==> config.mk <==
export PLATFORM = ihp-sg13g2
export DESIGN_NAME = key_pulse_controller_flat
export DESIGN_NICKNAME = d
export VERILOG_FILES = /design/src/rtl/key_pulse_controller_if.sv /design/src/rtl/key_pulse_controller.sv /design/src/flat_wrapper.sv
export SDC_FILE = /design/constraint.sdc
export NUM_CORES = 1
export LEC_CHECK = 0
export ABC_AREA = 1
export BUFFER_PORTS_ARGS = -buffer_cell sg13g2_buf_2
export CAP_MARGIN = 20
export CELL_PAD_IN_SITES_DETAIL_PLACEMENT = 0
export CELL_PAD_IN_SITES_GLOBAL_PLACEMENT = 1
export CORE_AREA = 20 20 83 86
export CTS_CLUSTER_DIAMETER = 30
export DETAILED_ROUTE_END_ITERATION = 8
export DIE_AREA = 0 0 103 106
export MAX_ROUTING_LAYER = Metal4
export PLACE_DENSITY = 0.82
export SLEW_MARGIN = 0
export SYNTH_ARGS = -nofsm -noshare
export SYNTH_HDL_FRONTEND = slang
export SYNTH_SLANG_ARGS = --single-unit
==> constraint.sdc <==
create_clock -name clk -period 0.8 [get_ports clk]
set_input_delay 0.12 -clock clk [delete_from_list [all_inputs] [get_ports clk]]
set_output_delay 0.12 -clock clk [all_outputs]
set_load 0.005 [all_outputs]
==> src/rtl/key_pulse_controller_if.sv <==
// Key pulse controller bus: raw key levels in, debounced
// levels, command pulse, latched index and busy flag out.
interface key_pulse_controller_if #(
    parameter int NUM_KEYS = 2,
    parameter int IDX_W    = 1
);
    logic [NUM_KEYS-1:0] key_in;
    logic [NUM_KEYS-1:0] key_pulse;
    logic [NUM_KEYS-1:0] key_level;
    logic [IDX_W-1:0]    key_idx;
    logic                busy;

    modport master (
        output key_in,
        input  key_pulse,
        input  key_level,
        input  key_idx,
        input  busy
    );

    modport slave (
        input  key_in,
        output key_pulse,
        output key_level,
        output key_idx,
        output busy
    );
endinterface

==> src/rtl/key_pulse_controller.sv <==
// Key synchronizer, per-channel debouncer and one-pulse-per-press FSM.
// Optional held-key auto repeat enabled by macro KEY_AUTO_REPEAT_EN.
module key_pulse_controller #(
    parameter int NUM_KEYS        = 2,
    parameter int DEBOUNCE_CYCLES = 16,
    parameter int REPEAT_CYCLES   = 1000
) (
    input  logic                  clk,
    input  logic                  rst_n,
    key_pulse_controller_if.slave bus
);
    localparam int IDX_W = (NUM_KEYS > 1) ? $clog2(NUM_KEYS) : 1;
    localparam int CNT_W = $clog2(DEBOUNCE_CYCLES + 1);
    localparam logic [CNT_W-1:0] DB_MAX = CNT_W'(DEBOUNCE_CYCLES);

    typedef enum logic [1:0] {
        IDLE  = 2'd0,
        PULSE = 2'd1,
        HOLD  = 2'd2
    } state_t;

    logic [NUM_KEYS-1:0] sync1_q;
    logic [NUM_KEYS-1:0] sync2_q;
    logic [CNT_W-1:0]    cnt_q [NUM_KEYS];
    logic [CNT_W-1:0]    cnt_d [NUM_KEYS];
    logic [NUM_KEYS-1:0] level_q;
    logic [NUM_KEYS-1:0] level_d;

    state_t              state_q;
    state_t              state_d;
    logic [IDX_W-1:0]    idx_q;
    logic [IDX_W-1:0]    idx_d;
    logic [IDX_W-1:0]    low_idx;
    logic [NUM_KEYS-1:0] pulse_q;
    logic [NUM_KEYS-1:0] pulse_d;
    logic                busy_q;
    logic                busy_d;

`ifdef KEY_AUTO_REPEAT_EN
    localparam int RPT_W = $clog2(REPEAT_CYCLES);
    localparam logic [RPT_W-1:0] RPT_MAX = RPT_W'(REPEAT_CYCLES - 1);
    logic [RPT_W-1:0] rpt_q;
    logic [RPT_W-1:0] rpt_d;
`endif

    // Two-flop synchronizer on the raw asynchronous key levels
    always_ff @(posedge clk or negedge rst_n) begin
        if (!rst_n) begin
            sync1_q <= '0;
            sync2_q <= '0;
        end else begin
            sync1_q <= bus.key_in;
            sync2_q <= sync1_q;
        end
    end

    // Debounce: count cycles the synced level differs, flip level at limit
    always_comb begin
        level_d = level_q;
        for (int i = 0; i < NUM_KEYS; i++) begin
            cnt_d[i] = '0;
            if (sync2_q[i] != level_q[i]) begin
                if (cnt_q[i] + CNT_W'(1) == DB_MAX) begin
                    level_d[i] = ~level_q[i];
                end else begin
                    cnt_d[i] = cnt_q[i] + CNT_W'(1);
                end
            end
        end
    end

    // Debounce counter and debounced level registers
    always_ff @(posedge clk or negedge rst_n) begin
        if (!rst_n) begin
            for (int i = 0; i < NUM_KEYS; i++) begin
                cnt_q[i] <= '0;
            end
            level_q <= '0;
        end else begin
            for (int i = 0; i < NUM_KEYS; i++) begin
                cnt_q[i] <= cnt_d[i];
            end
            level_q <= level_d;
        end
    end

    // Lowest-index priority pick among debounced pressed keys
    always_comb begin
        low_idx = '0;
        for (int i = NUM_KEYS - 1; i >= 0; i--) begin
            if (level_q[i]) begin
                low_idx = IDX_W'(i);
            end
        end
    end

    // Next state, latched index and registered-output next values
    always_comb begin
        state_d = state_q;
        idx_d   = idx_q;
`ifdef KEY_AUTO_REPEAT_EN
        rpt_d   = '0;
`endif
        unique case (state_q)
            IDLE: begin
                if (|level_q) begin
                    idx_d   = low_idx;
                    state_d = PULSE;
                end
            end
            PULSE: begin
                state_d = HOLD;
            end
            HOLD: begin
`ifdef KEY_AUTO_REPEAT_EN
                rpt_d = rpt_q + RPT_W'(1);
                if (!(|level_q)) begin
                    state_d = IDLE;
                end else if (level_q[idx_q] && rpt_q == RPT_MAX) begin
                    state_d = PULSE;
                end
`else
                if (!(|level_q)) begin
                    state_d = IDLE;
                end
`endif
            end
            default: begin
                state_d = IDLE;
            end
        endcase

        pulse_d = '0;
        for (int i = 0; i < NUM_KEYS; i++) begin
            pulse_d[i] = (state_d == PULSE) && (idx_d == IDX_W'(i));
        end
        busy_d = (state_d != IDLE);
    end

    // FSM state and registered outputs
    always_ff @(posedge clk or negedge rst_n) begin
        if (!rst_n) begin
            state_q <= IDLE;
            idx_q   <= '0;
            pulse_q <= '0;
            busy_q  <= 1'b0;
        end else begin
            state_q <= state_d;
            idx_q   <= idx_d;
            pulse_q <= pulse_d;
            busy_q  <= busy_d;
        end
    end

`ifdef KEY_AUTO_REPEAT_EN
    // Repeat interval counter, cleared outside HOLD
    always_ff @(posedge clk or negedge rst_n) begin
        if (!rst_n) begin
            rpt_q <= '0;
        end else begin
            rpt_q <= rpt_d;
        end
    end
`endif

    assign bus.key_pulse = pulse_q;
    assign bus.key_level = level_q;
    assign bus.key_idx   = idx_q;
    assign bus.busy      = busy_q;
endmodule

==> src/flat_wrapper.sv <==
// flat-port wrapper written by rule: the top's interface ports become plain ports
module key_pulse_controller_flat 
#(
    parameter int NUM_KEYS        = 2,
    parameter int DEBOUNCE_CYCLES = 16,
    parameter int REPEAT_CYCLES   = 1000
)
  (clk, rst_n, bus_key_in, bus_key_pulse, bus_key_level, bus_key_idx, bus_busy);
  key_pulse_controller_if #(.NUM_KEYS(NUM_KEYS), .IDX_W(1)) bus_i ();
  input  logic clk;
  input  logic rst_n;
  input wire logic [$bits(bus_i.key_in)-1:0] bus_key_in;
  output wire logic [$bits(bus_i.key_pulse)-1:0] bus_key_pulse;
  output wire logic [$bits(bus_i.key_level)-1:0] bus_key_level;
  output wire logic [$bits(bus_i.key_idx)-1:0] bus_key_idx;
  output wire logic [$bits(bus_i.busy)-1:0] bus_busy;
  assign bus_i.key_in = bus_key_in;
  assign bus_key_pulse = bus_i.key_pulse;
  assign bus_key_level = bus_i.key_level;
  assign bus_key_idx = bus_i.key_idx;
  assign bus_busy = bus_i.busy;
  key_pulse_controller #(.NUM_KEYS(NUM_KEYS), .DEBOUNCE_CYCLES(DEBOUNCE_CYCLES), .REPEAT_CYCLES(REPEAT_CYCLES)) u_core (.clk(clk), .rst_n(rst_n), .bus(bus_i));
endmodule
-- After elaboration in Yosys (flattened, before gate mapping)
Index checks and enable logic that the tools add are counted.
W data, S select, Z words.
- memories kept: 0
- register bits after elaboration: 22
- word-level logic and storage cells: 40
- memory bits (writable): 0
- output and inout port bits: 6
- bits of input ports: 4
- latch bits: 0
- memory bits (read-only): 0
- equal/unequal tests: 7
- div/mod/pow operators: 0
- multiplexer cells: 11
- reductions and logical operators: 7
- $lt $le $gt $ge: 0
- multiply operators: 0
- add/sub/neg operators: 2
- shifts and indexed selects: 0
- bitwise logic cells: 3
- operator list (cell ; count):
    $mux W5 ; 4
    $add A5 B1 Y5 const B ; 2
    $eq A5 B5 Y1 const B ; 2
    $pmux W2 S3 ; 1
    $eq A2 B1 Y1 const B ; 2
    $mux W1 ; 4
    $mux W2 ; 2
    $reduce_and A2 Y1 ; 2
    $not A1 Y1 ; 3
    $eq A2 B2 Y1 const B ; 1
    $logic_and A1 B1 Y1 ; 2
    $logic_not A2 Y1 ; 1
    $ne A1 B1 Y1 ; 2
    $reduce_bool A2 Y1 ; 1
    $reduce_or A2 Y1 ; 1

-- Longest topological paths before layout
Gate-level depths: netlist of the first run.
- depth in word-level cells: 6
- gate-level depth with buffers: 5
- mapped depth without buffers: 5

-- Least setup slack after synthesis of the first run
Ideal clock, no wire load.
- path kind: register -> register
- start point: register u_core.cnt_q[5] (netlist bit)
- end point: register u_core.cnt_q[8] (netlist bit)
- period minus slack after synthesis: 0.616 ns
- arrival time: 0.492 ns
- setup time: 0.124 ns
- buffers on the path: 0
- cell stages (with the launch flop): 4
- data required time: 0.676 ns
- slack: 0.184 ns
- path through: dfrbpq_1 -> nand3_1 -> o21ai_1 -> a21oi_1
- RTL lines (item ; line ; RTL):
    from (decl) ; key_pulse_controller.sv:24 ; logic [CNT_W-1:0] cnt_q [NUM_KEYS];
    from (signal, indexed assignment) ; key_pulse_controller.sv:81 ; cnt_q[i] <= cnt_d[i];

==> summary.md, run 1 <==
| Metric | Value |
|---|---|
| Max_cap viols | 0 |
| Multi-input gate area | approximately 400 sq um |
| Max Clk Rate | ~1.4 GHz |
| Fin cells | 100 |
| Status | complete, no violations |
| CTS tree | done |
| Power Density | roughly 1100 mW/mm^2 |
| Vias | 527 |
| HPWL Detailed | 1350 um |
| Worst setup EP type | register |
| Total power | roughly 2 mW |
| Reg area | around 0.0011 sq mm |
| Final min period | ~0.7 ns |
| Mapped cell area | roughly 0.0016 sq mm |
| Worst r2r dst | u_core.cnt_q[8] |
| Ys Warns | 1 |
| Synth Instances | 80 |
| Final setup vio count | 0 |
| Post-Syn Area per Cell | roughly 19 sq um |
| Gpl congestion | between 0.5 and 0.6 |
| Die Wd | just over 100 um |
| Seq/Total Area, Yosys | around 70% |
| Initial antenna violation count | 0 |
| Final wirelength | 1830 um |
| Worst-path clk slew | about 0.060 ns |
| Fill cells | about 230 |
| Final-stage net count | 104 |
| Num CTS Buffers | 5 |
| Final Hold Vio Count | 0 |
| Clk sinks | 22 |
| Most frequent cells in the layout | dfrbpq_1, inv_1, buf_2 |
| Dpl cells | 91 |
| Well Taps | 0 |
| Largest net degree at the start of global routing | 9 |
| Reg-to-reg setup timing slack | roughly 0.091 ns |
| Worst Clk Skew | approximately 0.0039 ns |
| Vias in the first global route | 547 |
| Min-Delay Path Class | input pin to asynchronous set/reset pin |
| Antenna-violating nets left | 0 |
| # resized after CTS | 0 |
| Critical path fanouts, max | 4 |
| Leakage Power | about 130 nW |
| Grt ovf | 0 |
| Final period util | 88.6% |
| Starting DRC count in detailed routing | 15 |
| RSZ-0062 raised after global routing | false |
| Final Max Slew Viols | 0 |
| CP arrival | a little under 0.8 ns |
| Area delta synth->final | 12.1% |
| Gr usage total | approximately 4% |
| Most common cell after layout, fill and taps aside | dfrbpq_1 |
| Critical path type | register to register |
| DRT Pass-1 Iters | 2 |
| Antenna Cells | 0 |
| Clk Latency, worst-skew pair | 0.19 ns |
| Reg2Reg Launch Point | u_core.cnt_q[5] |
| Syn Nets | 84 |
| Startpoint types | register |
| Wire length of the first global-routing pass | between 3000 and 4000 um |
| Hold Slack | between 0.15 and 0.2 ns |
| Row cnt | 16 |
| Synthesized flop and latch total | 22 |
| Number of H-tree levels | 2 |
| Maximum VDD drop | about 3.8 mV |
| DRC | 0 |
| Die Area | roughly 0.011 sq mm |
| IO buf count | 9 |
| Post-synth cell types | 14 |
| Design area | 0.00174 sq mm |
| Reg2reg path depth | 3 |
| Share of post-route cells with drive strength above 1 | between 15 and 20% |
| Core area | roughly 0.0038 sq mm |
| Required time worst endpoint | 0.88 ns |
| Wire length per cell | around 18 um |
| Vert. Die Dim | roughly 110 um |
| Area after DPL | 0.00165 sq mm |
| CTS max path bufs | 2 |
| CTS Root Buffer Type | buf_2 |
| I/O pin total | 10 |
| Final setup TNS | 0 ns |
| Max-fanout violation count | 0 |
| Initial Util | around two fifths |
| Worst slew pin tran | roughly 0.15 ns |
| Slew margin rel. | 93.9% |
| Via density | between 5 and 6 |
## worst max-delay path, cell delays in order (launching register included)
cell	delay, ns
dfrbpq_1	0.22
nand3_1	0.16
o21ai_1	0.16
a21oi_1	0.06
## timing repair
action	CTS	global route
hold buffers	2	0
endpoints found under the setup margin	0	0
setup buffers	0	0
endpoints found under the hold margin	2	0
## Yosys cell counts
cell type  number  area, sq um
nor2_1         14          102
a21oi_1         4         36.3
xor2_1          2         29.0
dfrbpq_1       22         1080
nand2b_1        1         9.07
and2_1          1         9.07
o21ai_1         2         18.1
mux2_1          1         18.1
nand2_1         4         29.0
nand3_1         4         36.3
inv_1          14         76.2
nor3_2          2         32.7
nor2b_1         4         36.3
nor3_1          5         45.4
## layout make-up
cell class              count  share of cell area [%]
clock buffers               5                    2.60
clock inverters             2                   0.624
inverters                  14                    4.37
multi-input cells          44                    23.0
flip-flops and latches     22                    61.8
repair buffers             13                    7.60
## flip-flops by register name, summed over array words and instances (netlist names)
register,flops
u_core.bus.key_pulse,2
u_core.sync1_q,2
u_core.bus.key_idx,1
u_core.sync2_q,2
u_core.cnt_q,10
u_core.state_q,2
u_core.bus.key_level,2
u_core.bus.busy,1
## worst max-delay path by stage
stage,from,to,slack [ns],cells past startpoint
detailed placement,u_core.cnt_q[0],u_core.cnt_q[4],0.11,3
floorplan,u_core.cnt_q[5],u_core.cnt_q[8],0.18,3
CTS,u_core.bus.key_level[1],u_core.cnt_q[1],0.07,3
global route,u_core.cnt_q[5],u_core.cnt_q[8],0.0005,3
global placement,u_core.bus.key_level[1],u_core.cnt_q[2],0.11,3
finish,u_core.cnt_q[5],u_core.cnt_q[8],0.09,3
## logic make-up (layout without fill, tap and decap cells)
group / Yosys count / after routing / share of synthesized area, %
AOI/OAI and AO/OA: 6 / 6 / 3.50
xor gates and xnor gates: 2 / 2 / 1.87
buffers and inverters: 14 / 34 / 4.90
DFF: 22 / 22 / 69.3
muxes: 1 / 1 / 1.17
and+or+nand+nor: 35 / 35 / 19.3
## through the flow
stage	util (%)	worst slack, ns
after floorplan	-	0.184
final	46.2	0.0913
after CTS	46.2	0.0745
after global placement	43.8	0.114
after global routing	46.2	0.000482
after detailed placement	43.8	0.105
## power by group
group          total [mW]  switching [mW]  internal, mW
combinational      0.0646          0.0344        0.0302
clock               0.347           0.215         0.132
sequential           1.53          0.0156          1.52
total                1.94           0.265          1.68
## per-layer routing
layer	GRT usage [%]	part of all wire (%)	up-vias	wire, um
Metal3	4.64	46	2	842
Metal1	-	-	305	-
Metal5	-	0	-	0
Metal2	7.13	53	220	975
Metal4	0	0.49	0	9
Power figures use the tool's default switching activity.
==> run 2: changes to the inputs <==
CORE_AREA = 22 22 85 88   (was 20 20 83 86)
DIE_AREA = 0 0 107 110   (was 0 0 103 106)
SKIP_CTS_REPAIR_TIMING = 1   (was default)
SLEW_MARGIN = 20   (was 0)
==> run 2 against run 1 <==
Effect of this change:
- die area rose by 7.8%
- sequential share of layout area fell by 0.19 points
- clock-buffer cell count did not move
- first-iteration DRC count fell by 60%
- flip-flop and latch count did not move
- combinational power barely moved
- worst setup slack improved by 0.014 ns
- clock skew rose by 0.0039 ns
- critical path type unchanged
- largest cell class unchanged
==> summary.md, run 2 (same netlist as run 1, synthesis figures left out) <==
| Metric | Value |
|---|---|
| Status | complete, no violations |
| Area after DPL | approximately 0.0017 sq mm |
| DRC | 0 |
| Worst slew pin tran | around 0.15 ns |
| Core area | about 0.004 sq mm |
| Row cnt | 17 |
| Share of post-route cells with drive strength above 1 | 16.8% |
| Most common cell after layout, fill and taps aside | dfrbpq_1 |
| CTS max path bufs | 2 |
| Power Density | around 1100 mW/mm^2 |
| Worst setup EP type | register |
| Final Max Slew Viols | 0 |
| Number of H-tree levels | 2 |
| Final setup vio count | 0 |
| Initial antenna violation count | 0 |
| Gr usage total | about 3.8% |
| Design area | approximately 0.0017 sq mm |
| I/O pin total | 10 |
| Wire length per cell | 19.5 um |
| Final wirelength | slightly below 2000 um |
| DRT Pass-1 Iters | 4 |
| Well Taps | 0 |
| Grt ovf | 0 |
| Setup crit start | u_core.cnt_q[5] |
| Required time worst endpoint | 0.88 ns |
| Clk sinks | 22 |
| Final min period | roughly 0.69 ns |
| Via density | 5.28 |
| Fill cells | about 250 |
| Slew margin rel. | 94.1% |
| Critical path fanouts, max | 4 |
| CP arrival | ~0.77 ns |
| CTS Root Buffer Type | buf_2 |
| Critical path type | register to register |
| Worst Clk Skew | 0.00777 ns |
| Antenna-violating nets left | 0 |
| Min-Delay Path Class | input pin to asynchronous set/reset pin |
| Max Clk Rate | 1.44 GHz |
| Vert. Die Dim | 110 um |
| Area delta synth->final | 12.5% |
| Initial Util | 38.5% |
| HPWL Detailed | 1460 um |
| Final Hold Vio Count | 0 |
| Largest net degree at the start of global routing | 9 |
| RSZ-0062 raised after global routing | false |
| Clk Latency, worst-skew pair | approximately 0.20 ns |
| Reg with most FFs | u_core.cnt_q |
| Vias in the first global route | 584 |
| Total power | 1.96 mW |
| Die Wd | about 110 um |
| Antenna Cells | 0 |
| Max FFs per register | 10 |
| Vias | around 530 |
| Starting DRC count in detailed routing | 6 |
| Final period util | between 80% and 90% |
| Worst-path clk slew | 0.07 ns |
| Reg2Reg Launch Point | u_core.cnt_q[5] |
| Die Area | around 0.012 sq mm |
| Num CTS Buffers | 5 |
| Final-stage net count | 105 |
| IO buf count | 9 |
| Startpoint types | register |
| Max_cap viols | 0 |
| Gpl congestion | 0.569 |
| Maximum VDD drop | roughly 5 mV |
| Max-fanout violation count | 0 |
| Leakage Power | approximately 150 nW |
| Final setup TNS | 0 ns |
| CTS tree | done |
| Wire length of the first global-routing pass | about 3300 um |
| Most frequent cells in the layout | dfrbpq_1, inv_1, buf_2 |
| Post-Route Utilization | a little over two fifths |
run 2: final timing paths:
path | end | slack (ns) | cells after the start
worst max-delay path | u_core.cnt_q[8] | 0.11 | 3
max in group asynchronous | u_core.cnt_q[2] | 0.42 | 2
min in group clk | u_core.sync2_q[0] | 0.20 | 0
worst min register to register | u_core.sync2_q[0] | 0.20 | 0
worst max register to register | u_core.cnt_q[8] | 0.11 | 3
worst min-delay path | u_core.sync1_q[1] | 0.15 | 1
run 2: through the flow:
step / instances / worst slack, ns / hold slack (ns)
2_1_floorplan: 80 / 0.184 / 0.152
3_3_place_gp: 92 / 0.119 / 0.185
3_5_place_dp: 92 / 0.0987 / 0.186
4_1_cts: 99 / 0.0903 / -0.00862
5_1_grt: 101 / 0.00585 / 0.143
6_report: 101 / 0.105 / 0.153
run 2: final cells by class:
type	instances	area (sq um)	share of cell area (%)
multi-input combinational	44	401	22.9
clock buffer	5	45.4	2.59
inverter	14	76.2	4.36
timing repair buffer	14	138	7.88
clock inverter	2	10.9	0.622
sequential	22	1080	61.6
run 2: worst max-delay path: stages, from the launching register on:
cell	delay, ns
dfrbpq_1	0.22
nand3_1	0.15
o21ai_1	0.16
a21oi_1	0.06
run 2: layer usage:
metal / wire length [um] / vias up / track usage, % / share of wire (%)
Metal1: - / 306 / - / -
Metal2: 1040 / 225 / 6.66 / 53
Metal3: 915 / 2 / 4.52 / 47
Metal4: 10 / 0 / 0 / 0.51
Metal5: 0 / - / - / 0
run 2: report_power, final:
part	internal, mW	switching, mW
combinational	0.0304	0.0344
clock	0.133	0.232
sequential	1.51	0.0161
total	1.68	0.283
==> run 3: changes to the inputs <==
ABC_AREA = default   (was 1)
PLACE_DENSITY = 0.79   (was 0.82)
==> run 3 against run 2 <==
Effect of this change:
- sequential power about the same
- combinational power up 1%
- largest power group unchanged
- critical endpoint is now u_core.bus.key_level[1]
- clock power down 4%
- non-clock buffer count up 3
==> summary.md, run 3 <==
| Metric | Value |
|---|---|
| Status | complete, no violations |
| Max-fanout violation count | 0 |
| Vias | slightly below 500 |
| Final setup vio count | 0 |
| Synth area leaders | dfrbpq_1, nor2_1, xnor2_1 |
| Metal2 GRT Util | about 6.1% |
| CTS max path bufs | 2 |
| Well Taps | 0 |
| Syn Nets | 69 |
| Largest net degree at the start of global routing | 9 |
| Startpoint types | register |
| Post-Route Utilization | about 43% |
| Post-synth top area share | 71.3% |
| DRT Pass-1 Iters | 4 |
| Area delta synth->final | 15.6% |
| Post-synth cell types | 17 |
| Leakage Power | about 150 nW |
| Reg2Reg Launch Point | u_core.cnt_q[2] |
| Worst r2r dst | u_core.bus.key_level[1] |
| Final-stage net count | 93 |
| Max_cap viols | 0 |
| Reg2reg path depth | 3 |
| Synthesized flop and latch total | 22 |
| Gpl congestion | ~0.57 |
| Sw power | around 0.27 mW |
| Setup crit start | u_core.cnt_q[2] |
| Initial antenna violation count | 0 |
| Starting DRC count in detailed routing | 16 |
| Maximum VDD drop | 7.34 mV |
| Dpl cells | 80 |
| Final Max Slew Viols | 0 |
| Fin cells | 89 |
| Share of post-route cells with drive strength above 1 | 24.7% |
| Metal4 Use GR | 0% |
| Metal3 Usage GRT | under 10% |
| Mapped cell area | around 0.0015 sq mm |
| Worst setup EP type | register |
| Critical path type | register to register |
| Antenna-violating nets left | 0 |
| Area leader, netlist | dfrbpq_1 |
| Final min period | approximately 0.73 ns |
| Seq/Total Area, Yosys | around 70% |
| I/O pin total | 10 |
| Final Hold Vio Count | 0 |
| Critical path fanouts, max | 3 |
| Slew margin rel. | around 90% |
| Net Sw Frac | roughly 14% |
| Top cells by count, synth | dfrbpq_1, nor2_1, xnor2_1, xor2_1 |
| Clk sinks | 22 |
| Worst-path clk slew | 0.07 ns |
| Gr usage total | under 10% |
| Worst Clk Skew | between 0.005 and 0.006 ns |
| Most common cell after layout, fill and taps aside | dfrbpq_1 |
| Vias in the first global route | between 500 and 600 |
| Required time worst endpoint | between 0.8 and 0.9 ns |
| Clk Latency, worst-skew pair | ~0.20 ns |
| Via density | between 5 and 6 |
| Antenna Cells | 0 |
| Most frequent cells in the layout | dfrbpq_1, buf_2, nor2_1 |
| P_int | 1.68 mW |
| Seq pwr share | 78.5% |
| Combinational power share | under 10% |
| Most Crowded Layer GR | Metal2 |
| CTS Root Buffer Type | buf_2 |
| RSZ-0062 raised after global routing | false |
| Worst slew pin tran | about 0.21 ns |
| Post-Syn Area per Cell | roughly 23 sq um |
| HPWL Detailed | approximately 1400 um |
| Die Area | around 0.012 sq mm |
| Synth Instances | 65 |
| Final period util | 91.9% |
| IO buf count | 9 |
| Die Wd | 107 um |
| Initial Util | between 30% and 40% |
| Max Clk Rate | between 1 and 1.5 GHz |
| Total power | between 1.5 and 2 mW |
| Grt ovf | 0 |
| Row cnt | 17 |
| Design area | approximately 0.0017 sq mm |
| Min-Delay Path Class | input pin to asynchronous set/reset pin |
| Reg with most FFs | u_core.cnt_q |
| Max FFs per register | 10 |
| CTS tree | done |
| Final setup TNS | 0 ns |
| Ys flop type | dfrbpq_1 |
| Wire length per cell | 21.5 um |
| DRC | 0 |
| Power Density | 1110 mW/mm^2 |
| Count leader, synth | dfrbpq_1 |
| Wire length of the first global-routing pass | between 3000 and 4000 um |
| Final wirelength | approximately 1900 um |
| Num CTS Buffers | 5 |
| Clock network power share | a little under a fifth |
| Number of H-tree levels | 2 |
| Ys Warns | 1 |
| Core area | a little over 0.004 sq mm |
| Fill cells | 247 |
| CP arrival | 0.82 ns |
| Vert. Die Dim | ~110 um |
| Reg-to-reg setup timing slack | ~0.065 ns |
| Area after DPL | 0.00165 sq mm |
run 3: power groups by stage:
| stage | Clock, mW | Combinational (mW) | Sequential [mW] |
|---|---|---|---|
| global route | 0.416 | 0.0740 | 1.52 |
| finish | 0.351 | 0.0657 | 1.53 |
| CTS | 0.364 | 0.0620 | 1.52 |
| floorplan | 0 | 0.0244 | 1.55 |
| detailed placement | 0 | 0.0616 | 1.55 |
| global placement | 0 | 0.0598 | 1.55 |
run 3: per-layer routing:
layer   vias up  wire length, um
Metal5        -                0
Metal4        0                7
Metal3        2              835
Metal2      208             1070
Metal1      276                -
run 3: through the flow:
stage          setup slack, ns  hold WS (ns)
2_1_floorplan            0.108         0.152
3_5_place_dp            0.0622         0.185
4_1_cts                 0.0185      -0.00542
5_1_grt                0.00475         0.156
3_3_place_gp            0.0915         0.184
6_report                0.0652         0.172
run 3: worst max-delay path by stage:
| stage | end | slack [ns] | cells past startpoint |
|---|---|---|---|
| global placement | u_core.bus.key_level[0] | 0.09 | 3 |
| detailed placement | u_core.bus.key_level[0] | 0.06 | 3 |
| CTS | bus_key_level[1] | 0.02 | 2 |
| finish | u_core.bus.key_level[1] | 0.07 | 3 |
| floorplan | u_core.bus.key_level[0] | 0.11 | 3 |
| global route | u_core.bus.key_level[0] | 0.005 | 3 |
run 3: cell type report:
| cell class | count | area, sq um | area share [%] |
|---|---|---|---|
| clock buffer | 5 | 45.4 | 2.60 |
| clock inverter | 2 | 10.9 | 0.623 |
| inverter | 1 | 5.44 | 0.312 |
| multi-input combinational | 42 | 428 | 24.5 |
| sequential | 22 | 1080 | 61.9 |
| timing repair buffer | 17 | 176 | 10.1 |
run 3: critical path, stage by stage (launching register included):
cell      delay, ns
dfrbpq_1       0.23
nand4_1        0.16
nor2_2         0.07
mux2_1         0.16
run 3: cell families after synthesis:
| group | after synthesis | share of synthesized area [%] |
|---|---|---|
| and+or+nand+nor | 29 | 16.4 |
| DFF | 22 | 71.3 |
| muxes | 2 | 2.40 |
| buffers and inverters | 1 | 0.360 |
| AOI/OAI and AO/OA | 3 | 1.80 |
| xor gates and xnor gates | 8 | 7.68 |
